$ cat src/rtl/mandelbrot_pkg.sv
// Shared types and constants for the multi-lane Mandelbrot/Julia renderer.
package mandelbrot_pkg;

    typedef enum logic [1:0] {
        LaneIdle = 2'd0,
        LaneIter = 2'd1,
        LaneDone = 2'd2
    } lane_state_t;

    localparam int unsigned DefaultWidth  = 640;
    localparam int unsigned DefaultHeight = 480;
    localparam int unsigned DefaultLanes  = 4;

    // Bits needed to index n items; never less than one bit.
    function automatic int unsigned ptr_width(input int unsigned n);
        return (n <= 1) ? 1 : $clog2(n);
    endfunction

endpackage

$ cat src/rtl/mandelbrot_alu.sv
// One complex iteration step z' = z^2 + c in signed fixed point with WIDTH-4 fraction bits.
// size flags |z|^2 >= 4 on the incoming z.
module mandelbrot_alu #(
    parameter int WIDTH = 10
) (
    input  logic [WIDTH-1:0] in_cr,
    input  logic [WIDTH-1:0] in_ci,
    input  logic [WIDTH-1:0] in_zr,
    input  logic [WIDTH-1:0] in_zi,
    output logic [WIDTH-1:0] out_zr,
    output logic [WIDTH-1:0] out_zi,
    output logic             size
);

    localparam int Frac = WIDTH - 4;
    localparam int Pw   = 2 * WIDTH + 1;
    localparam logic signed [Pw-1:0] Limit = Pw'(4) <<< (2 * Frac);

    logic signed [Pw-1:0] zr, zi, zr2, zi2, zrzi, re, im;

    // Full-precision products, rescaled and wrapped back to WIDTH bits.
    always_comb begin
        zr     = Pw'($signed(in_zr));
        zi     = Pw'($signed(in_zi));
        zr2    = zr * zr;
        zi2    = zi * zi;
        zrzi   = zr * zi;
        re     = (zr2 - zi2) >>> Frac;
        im     = (zrzi <<< 1) >>> Frac;
        out_zr = re[WIDTH-1:0] + in_cr;
        out_zi = im[WIDTH-1:0] + in_ci;
        size   = (zr2 + zi2) >= Limit;
    end

endmodule

$ cat src/rtl/mandelbrot_lane.sv
// One iteration lane: IDLE -> ITER (on load) -> DONE (escape or max_ctr) -> IDLE (on free).
module mandelbrot_lane
    import mandelbrot_pkg::*;
#(
    parameter int BITWIDTH = 10,
    parameter int CTRWIDTH = 7
) (
    input  logic                clk,
    input  logic                reset,
    input  logic                load,
    input  logic [BITWIDTH-1:0] load_cr,
    input  logic [BITWIDTH-1:0] load_ci,
    input  logic [BITWIDTH-1:0] load_zr,
    input  logic [BITWIDTH-1:0] load_zi,
    input  logic [CTRWIDTH-1:0] max_ctr,
    input  logic                free,
    output logic [1:0]          state,
    output logic [CTRWIDTH-1:0] ctr
);

    lane_state_t         state_q, state_d;
    logic [BITWIDTH-1:0] cr_q, ci_q, zr_q, zi_q;
    logic [BITWIDTH-1:0] alu_zr, alu_zi;
    logic [CTRWIDTH-1:0] ctr_q;
    logic                alu_size, stop, step_en;

    mandelbrot_alu #(.WIDTH(BITWIDTH)) u_alu (
        .in_cr  (cr_q),
        .in_ci  (ci_q),
        .in_zr  (zr_q),
        .in_zi  (zi_q),
        .out_zr (alu_zr),
        .out_zi (alu_zi),
        .size   (alu_size)
    );

    assign stop = alu_size || (ctr_q == max_ctr);

    // State register.
    always_ff @(posedge clk) begin
        if (reset) state_q <= LaneIdle;
        else       state_q <= state_d;
    end

    // Next state; a load wins so a lane freed this cycle can be refilled at once.
    always_comb begin
        state_d = state_q;
        if (load) begin
            state_d = LaneIter;
        end else begin
            unique case (state_q)
                LaneIter: if (stop) state_d = LaneDone;
                LaneDone: if (free) state_d = LaneIdle;
                default:  state_d = state_q;
            endcase
        end
    end

    // Outputs and iteration enable.
    always_comb begin
        step_en = (state_q == LaneIter) && !stop && !load;
        state   = state_q;
        ctr     = ctr_q;
    end

    // Pixel datapath: load c/z, then iterate until stopped.
    always_ff @(posedge clk) begin
        if (reset) begin
            cr_q  <= '0;
            ci_q  <= '0;
            zr_q  <= '0;
            zi_q  <= '0;
            ctr_q <= '0;
        end else if (load) begin
            cr_q  <= load_cr;
            ci_q  <= load_ci;
            zr_q  <= load_zr;
            zi_q  <= load_zi;
            ctr_q <= '0;
        end else if (step_en) begin
            zr_q  <= alu_zr;
            zi_q  <= alu_zi;
            ctr_q <= ctr_q + 1'b1;
        end
    end

endmodule

$ cat src/rtl/mandelbrot_lanes.sv
// Multi-lane fractal frame renderer: dispatches pixels in raster order round-robin to LANES
// lanes and returns results in the same order through a valid/ready port.
// Optional Julia mode is built when MANDELBROT_JULIA_EN is defined.
module mandelbrot_lanes
    import mandelbrot_pkg::*;
#(
    parameter int BITWIDTH = 10,
    parameter int CTRWIDTH = 7,
    parameter int LANES    = DefaultLanes,
    parameter int WIDTH    = DefaultWidth,
    parameter int HEIGHT   = DefaultHeight
) (
    input  logic                clk,
    input  logic                reset,
    input  logic                run,
    output logic                running,
    input  logic [BITWIDTH-1:0] cr_start,
    input  logic [BITWIDTH-1:0] ci_start,
    input  logic [BITWIDTH-1:0] step,
    input  logic [CTRWIDTH-1:0] max_ctr,
    input  logic [2:0]          ctr_select,
`ifdef MANDELBROT_JULIA_EN
    input  logic                julia,
    input  logic [BITWIDTH-1:0] jcr,
    input  logic [BITWIDTH-1:0] jci,
`endif
    output logic [3:0]          ctr_out,
    output logic                out_valid,
    input  logic                out_ready,
    output logic                out_last
);

    localparam int PtrW = ptr_width(LANES);
    localparam int XW   = ptr_width(WIDTH);
    localparam int YW   = ptr_width(HEIGHT);
    localparam int NW   = ptr_width(WIDTH * HEIGHT);

    logic                running_q, disp_done_q;
    logic [BITWIDTH-1:0] cr_start_q, step_q, cr_q, ci_q;
    logic [CTRWIDTH-1:0] max_ctr_q;
    logic [2:0]          ctr_select_q;
    logic [XW-1:0]       x_q;
    logic [YW-1:0]       y_q;
    logic [NW-1:0]       out_cnt_q;
    logic [PtrW-1:0]     dispatch_ptr_q, out_ptr_q;
`ifdef MANDELBROT_JULIA_EN
    logic                julia_q;
    logic [BITWIDTH-1:0] jcr_q, jci_q;
`endif

    logic [1:0]          lane_state [LANES];
    logic [CTRWIDTH-1:0] lane_ctr   [LANES];
    logic [LANES-1:0]    lane_load, lane_free;
    logic [BITWIDTH-1:0] ld_cr, ld_ci, ld_zr, ld_zi;
    logic [CTRWIDTH+3:0] ctr_shift;
    logic                accept, xfer, dispatch, last_pixel;

    // Handshake, dispatch decision and per-lane load/free strobes.
    always_comb begin
        accept     = run && !running_q;
        out_valid  = lane_state[out_ptr_q] == LaneDone;
        xfer       = out_valid && out_ready;
        out_last   = out_valid && (out_cnt_q == NW'(WIDTH * HEIGHT - 1));
        // The lane being drained this cycle counts as free for the dispatcher.
        dispatch   = running_q && !disp_done_q &&
                     ((lane_state[dispatch_ptr_q] == LaneIdle) ||
                      (xfer && (dispatch_ptr_q == out_ptr_q)));
        last_pixel = (x_q == XW'(WIDTH - 1)) && (y_q == YW'(HEIGHT - 1));
        ctr_shift  = {4'b0000, lane_ctr[out_ptr_q]} >> ctr_select_q;
        ctr_out    = ctr_shift[3:0];
        running    = running_q;
        for (int i = 0; i < LANES; i++) begin
            lane_load[i] = dispatch && (dispatch_ptr_q == PtrW'(i));
            lane_free[i] = xfer && (out_ptr_q == PtrW'(i));
        end
    end

    // Initial c and z for the pixel being dispatched.
    always_comb begin
`ifdef MANDELBROT_JULIA_EN
        if (julia_q) begin
            ld_cr = jcr_q;
            ld_ci = jci_q;
            ld_zr = cr_q;
            ld_zi = ci_q;
        end else begin
            ld_cr = cr_q;
            ld_ci = ci_q;
            ld_zr = '0;
            ld_zi = '0;
        end
`else
        ld_cr = cr_q;
        ld_ci = ci_q;
        ld_zr = '0;
        ld_zi = '0;
`endif
    end

    // Frame control: config latch, raster walk and both ring pointers.
    always_ff @(posedge clk) begin
        if (reset) begin
            running_q      <= 1'b0;
            disp_done_q    <= 1'b0;
            cr_start_q     <= '0;
            step_q         <= '0;
            cr_q           <= '0;
            ci_q           <= '0;
            max_ctr_q      <= '0;
            ctr_select_q   <= '0;
            x_q            <= '0;
            y_q            <= '0;
            out_cnt_q      <= '0;
            dispatch_ptr_q <= '0;
            out_ptr_q      <= '0;
        end else if (accept) begin
            running_q      <= 1'b1;
            disp_done_q    <= 1'b0;
            cr_start_q     <= cr_start;
            step_q         <= step;
            cr_q           <= cr_start;
            ci_q           <= ci_start;
            max_ctr_q      <= max_ctr;
            ctr_select_q   <= ctr_select;
            x_q            <= '0;
            y_q            <= '0;
            out_cnt_q      <= '0;
            dispatch_ptr_q <= '0;
            out_ptr_q      <= '0;
        end else begin
            if (dispatch) begin
                if (last_pixel) disp_done_q <= 1'b1;
                if (x_q == XW'(WIDTH - 1)) begin
                    x_q  <= '0;
                    y_q  <= y_q + 1'b1;
                    cr_q <= cr_start_q;
                    ci_q <= ci_q + step_q;
                end else begin
                    x_q  <= x_q + 1'b1;
                    cr_q <= cr_q + step_q;
                end
                dispatch_ptr_q <= (dispatch_ptr_q == PtrW'(LANES - 1)) ? '0
                                                                       : dispatch_ptr_q + 1'b1;
            end
            if (xfer) begin
                if (out_last) running_q <= 1'b0;
                out_cnt_q <= out_cnt_q + 1'b1;
                out_ptr_q <= (out_ptr_q == PtrW'(LANES - 1)) ? '0 : out_ptr_q + 1'b1;
            end
        end
    end

`ifdef MANDELBROT_JULIA_EN
    // Julia parameters are captured with the frame like the rest of the config.
    always_ff @(posedge clk) begin
        if (reset) begin
            julia_q <= 1'b0;
            jcr_q   <= '0;
            jci_q   <= '0;
        end else if (accept) begin
            julia_q <= julia;
            jcr_q   <= jcr;
            jci_q   <= jci;
        end
    end
`endif

    for (genvar g = 0; g < LANES; g++) begin : g_lane
        mandelbrot_lane #(
            .BITWIDTH (BITWIDTH),
            .CTRWIDTH (CTRWIDTH)
        ) u_lane (
            .clk     (clk),
            .reset   (reset),
            .load    (lane_load[g]),
            .load_cr (ld_cr),
            .load_ci (ld_ci),
            .load_zr (ld_zr),
            .load_zi (ld_zi),
            .max_ctr (max_ctr_q),
            .free    (lane_free[g]),
            .state   (lane_state[g]),
            .ctr     (lane_ctr[g])
        );
    end

endmodule
$ cat config.mk
export PLATFORM = asap7
export DESIGN_NAME = mandelbrot_lanes
export DESIGN_NICKNAME = d
export VERILOG_FILES = /design/src/rtl/mandelbrot_pkg.sv /design/src/rtl/mandelbrot_alu.sv /design/src/rtl/mandelbrot_lane.sv /design/src/rtl/mandelbrot_lanes.sv
export SDC_FILE = /design/constraint.sdc
export NUM_CORES = 2
export LEC_CHECK = 0
export ABC_AREA = 1
export BUFFER_PORTS_ARGS = -buffer_cell BUFx2_ASAP7_75t_R
export CAP_MARGIN = 15
export CELL_PAD_IN_SITES_DETAIL_PLACEMENT = 1
export CELL_PAD_IN_SITES_GLOBAL_PLACEMENT = 1
export CORE_MARGIN = 1
export CORE_UTILIZATION = 52
export CORNER = WC
export CTS_BUF_LIST = BUFx8_ASAP7_75t_R
export DETAILED_ROUTE_END_ITERATION = 10
export MAX_ROUTING_LAYER = M5
export PLACE_DENSITY_LB_ADDON = 0.25
export SLEW_MARGIN = 20
export SYNTH_ARGS = -nofsm -noshare
export SYNTH_HDL_FRONTEND = slang
export SYNTH_SLANG_ARGS = --single-unit
$ cat constraint.sdc
# times in ps, capacitances in fF
create_clock -name clk -period 2260 [get_ports clk]
set_input_delay 452 -clock clk [delete_from_list [all_inputs] [get_ports clk]]
set_output_delay 452 -clock clk [all_outputs]
set_load 2 [all_outputs]
==> metrics.md <==
| Metric | Value |
|---|---|
| Synth async-reset ratio | `0%` |
| RD Place Congestion | `0.666` |
| Synth Flop Type | `DFFHQNx1` |
| Number of synthesized register bits | `290` |
| Largest family of logic cells by synthesized area | `simple AND/OR/NAND/NOR gates` |
| 1st-iter DRT viols | `1120` |
| Worst-case clock skew | `between 9 and 10 ps` |
| Vias per std cell | `7.55` |
| Number of cells on the worst reg-to-reg path | `28` |
| Hold worst-path end | `cr_start_q[7]` |
| Power per Cell Area | `roughly 520 nW/um^2` |
| Slowest cell on crit path | `FAx1` |
| Number of global-route vias before repair | `51700` |
| HPWL Detailed | `14700 um` |
| Mapped Avg Cell Area | `approximately 0.11 sq um` |
| Adder-cell share of the synthesized area | `20.3%` |
| Port Buf Inserts | `50` |
| Tcrit/Tclk final | `about 88%` |
| Initial Util | `between 50 and 60%` |
| CTS tree | `done` |
| Reg2reg end | `g_lane[3].u_lane.zr_q[9]` |
| Mapped Nets | `7733` |
| Final setup violation count | `0` |
| Fmax | `505 MHz` |
| Post-synthesis xor/xnor area fraction | `18.2%` |
| Fin. max-slew vios | `0` |
| Diode count | `0` |
| First-pass GRT wire length | `~28000 um` |
| Horiz. Die Dim | `slightly above 40 um` |
| Average routed wire per standard cell | `about 2.5 um` |
| Reg clk slew, reported paths | `between 20 and 25 ps` |
| Clock Latency Late Sink | `between 100 and 150 ps` |
| Largest net degree at the start of global routing | `96` |
| Post-synth top area share | `18.9%` |
| Post-cts gate resize count | `0` |
| Ys Warns | `1` |
| Core Area | `1500 sq um` |
| Slew margin rel. | `25.2%` |
| Vias | `53100` |
| Final nets | `7421` |
| Arr. time, crit path | `2081 ps` |
| Compound-gate portion of the synthesized area | `roughly 17%` |
| Total global-route track usage | `16.9%` |
| CTS Buf Count | `38` |
| Simple-gate portion of the synthesized area | `21.1%` |
| Hold Path Stages | `1` |
| Syn Inst Count | `between 6000 and 7000` |
| Reg-to-reg setup timing slack | `281 ps` |
| Mapped cell area | `around 800 sq um` |
| Final ANT Viol Nets | `0` |
| Post-route DRC | `0` |
| Die area | `roughly 1700 sq um` |
| Area contributors post-synth | `FAx1 19%, XOR2x2 15%, DFFHQNx1 11%` |
| Critical path class | `reg2reg` |
| CTS root buffer | `BUFx8` |
| RSZ-0062 raised after global routing | `no` |
| Crit-path max cell delay | `198 ps` |
| # Post-CTS Setup Buffers | `0` |
| CP dominant cell by count | `FAx1` |
| TNS Setup | `0 ps` |
| # IOs | `51` |
| Worst setup EP type | `register` |
| Area growth syn-to-layout | `-0.644%` |
| Max Cap Violations | `0` |
| Hold/Removal Path Class | `reg2reg` |
| Htree depth | `2` |
| Sequential element share of the synthesized area | `10.8%` |
| Routed wire length | `around 18000 um` |
| Post-synth top area cell | `FAx1` |
| Top cells by count, synth | `1413 x INVx1, 853 x NOR2x1, 737 x XOR2x2` |
| R2r startpoint | `g_lane[3].u_lane.zi_q[3]` |
| Final hold slack | `between 70 and 80 ps` |
| Fraction of layout cells with a size suffix above 1 | `29.3%` |
| Leakage power | `11000 nW` |
| Max Buffers Root-to-Sink | `3` |
| Endpoints failing hold | `0` |
| Gr ovfl total | `0` |
| Final Power | `0.404 mW` |
| DRT Pass-1 Iters | `4` |
| CP required | `2362 ps` |
| Worst vdd ir | `501 uV` |
| Status | `completed` |
| Die H | `40.8 um` |
| Worst-Margin Slew | `239 ps` |
| TritonCTS Sinks | `290` |
| Crit path max fanout | `15` |
| Critical hold path startpoint | `cr_start_q[7]` |
| Yosys cell types | `45` |
| Hold_buf cts | `0` |
| Worst setup SP type | `register` |
| Final min period | `between 1500 and 2000 ps` |
| Most numerous cell in the Yosys netlist | `INVx1` |
| Core Rows | `143` |
==> where the power goes <==
group | total [mW] | leakage [nW] | switching, mW | internal, mW
combinational | 0.161 | 10000 | 0.0852 | 0.0654
clock | 0.108 | 180 | 0.0476 | 0.0603
sequential | 0.136 | 751 | 0.00726 | 0.128
==> final cells by class <==
| type | instances | area (sq um) |
|---|---|---|
| clock inverters | 20 | 1.20 |
| inverters | 1418 | 62.2 |
| flip-flops and latches | 290 | 84.7 |
| fillers | 10900 | 719 |
| well taps | 358 | 10.4 |
| clock buffers | 50 | 8.75 |
| multi-input cells | 4740 | 599 |
| repair buffers | 162 | 12.5 |
==> how the worst max path moves through the flow <==
stage | start | to | slack (ps) | cells past startpoint
final | g_lane[3].u_lane.zi_q[3] | g_lane[3].u_lane.zr_q[9] | 281 | 28
after global routing | g_lane[3].u_lane.zi_q[3] | g_lane[3].u_lane.zr_q[9] | 203 | 28
after CTS | g_lane[3].u_lane.zi_q[3] | g_lane[3].u_lane.zr_q[9] | 286 | 28
after detailed placement | g_lane[3].u_lane.zi_q[3] | g_lane[3].u_lane.zr_q[9] | 286 | 28
after global placement | g_lane[3].u_lane.zi_q[3] | g_lane[3].u_lane.zr_q[9] | 313 | 28
after floorplan | g_lane[0].u_lane.zi_q[5] | g_lane[0].u_lane.zr_q[9] | 496 | 33
==> cells in the final DEF (no fill, tap or decap), drive strengths merged, types with 23 or more instances in the layout <==
cell       n
AND2     318
OAI21     97
AOI21    147
XNOR2    149
NAND3     23
AO21     287
AO22      61
OA21     275
AND3     135
DFFHQN   290
AO32     131
OR2       26
NOR2     857
NAND2    387
FA       727
AOI22     37
OA211    115
OR3       50
MAJ       78
BUF      212
XOR2     738
INV     1438
==> registers in the layout, summed over array words and instances, names as in the netlist <==
| register | cells |
|---|---|
| y_q | 9 |
| ctr_select_q | 3 |
| ci_q | 10 |
| g_lane.u_lane.ci_q | 40 |
| step_q | 10 |
| dispatch_ptr_q | 2 |
| disp_done_q | 1 |
| g_lane.u_lane.ctr | 28 |
| g_lane.u_lane.state | 8 |
| out_ptr_q | 2 |
| g_lane.u_lane.cr_q | 40 |
| g_lane.u_lane.zr_q | 40 |
| cr_q | 10 |
| g_lane.u_lane.zi_q | 40 |
| max_ctr_q | 7 |
| x_q | 10 |
| running | 1 |
| out_cnt_q | 19 |
| cr_start_q | 10 |
==> cells by family after synthesis <==
kind of cell	Yosys count
DFF	290
xor gates and xnor gates	887
buffers and inverters	1932
and+or+nand+nor	1844
adders and majority gates	805
AOI/OAI and AO/OA	1204
==> per-stage QoR <==
stage | area (sq um) | instances | util, % | setup WS [ps]
after global placement | 767 | 6960 | 51.2 | 313
after global routing | 778 | 7038 | 52.0 | 203
final | 778 | 7038 | 52.0 | 281
after CTS | 777 | 7032 | 51.9 | 286
after floorplan | 783 | 6962 | - | 496
after detailed placement | 767 | 6962 | 51.3 | 286
==> metal layers <==
metal  vias to the layer above  track usage, %  routed length, um
M2                       31300            31.5               6890
M4                         187            1.45               1390
M5                           0            1.40                274
M1                       19100               -                  -
M6                           0               -                  0
M7                           -               -                  0
M3                        2559            28.2               9320
==> critical path: cells and delay by family (launching register included) <==
| kind | cells | cell delay (ps) |
|---|---|---|
| AND/OR/NAND/NOR | 1 | 72 |
| adder cells (fa/ha/maj) | 14 | 1108 |
| buffers and inverters | 8 | 373 |
| flip-flops | 1 | 168 |
| XOR/XNOR | 4 | 201 |
| AO/OA/AOI/OAI | 1 | 29 |
Note: power is estimated with default switching activity, not from simulation.
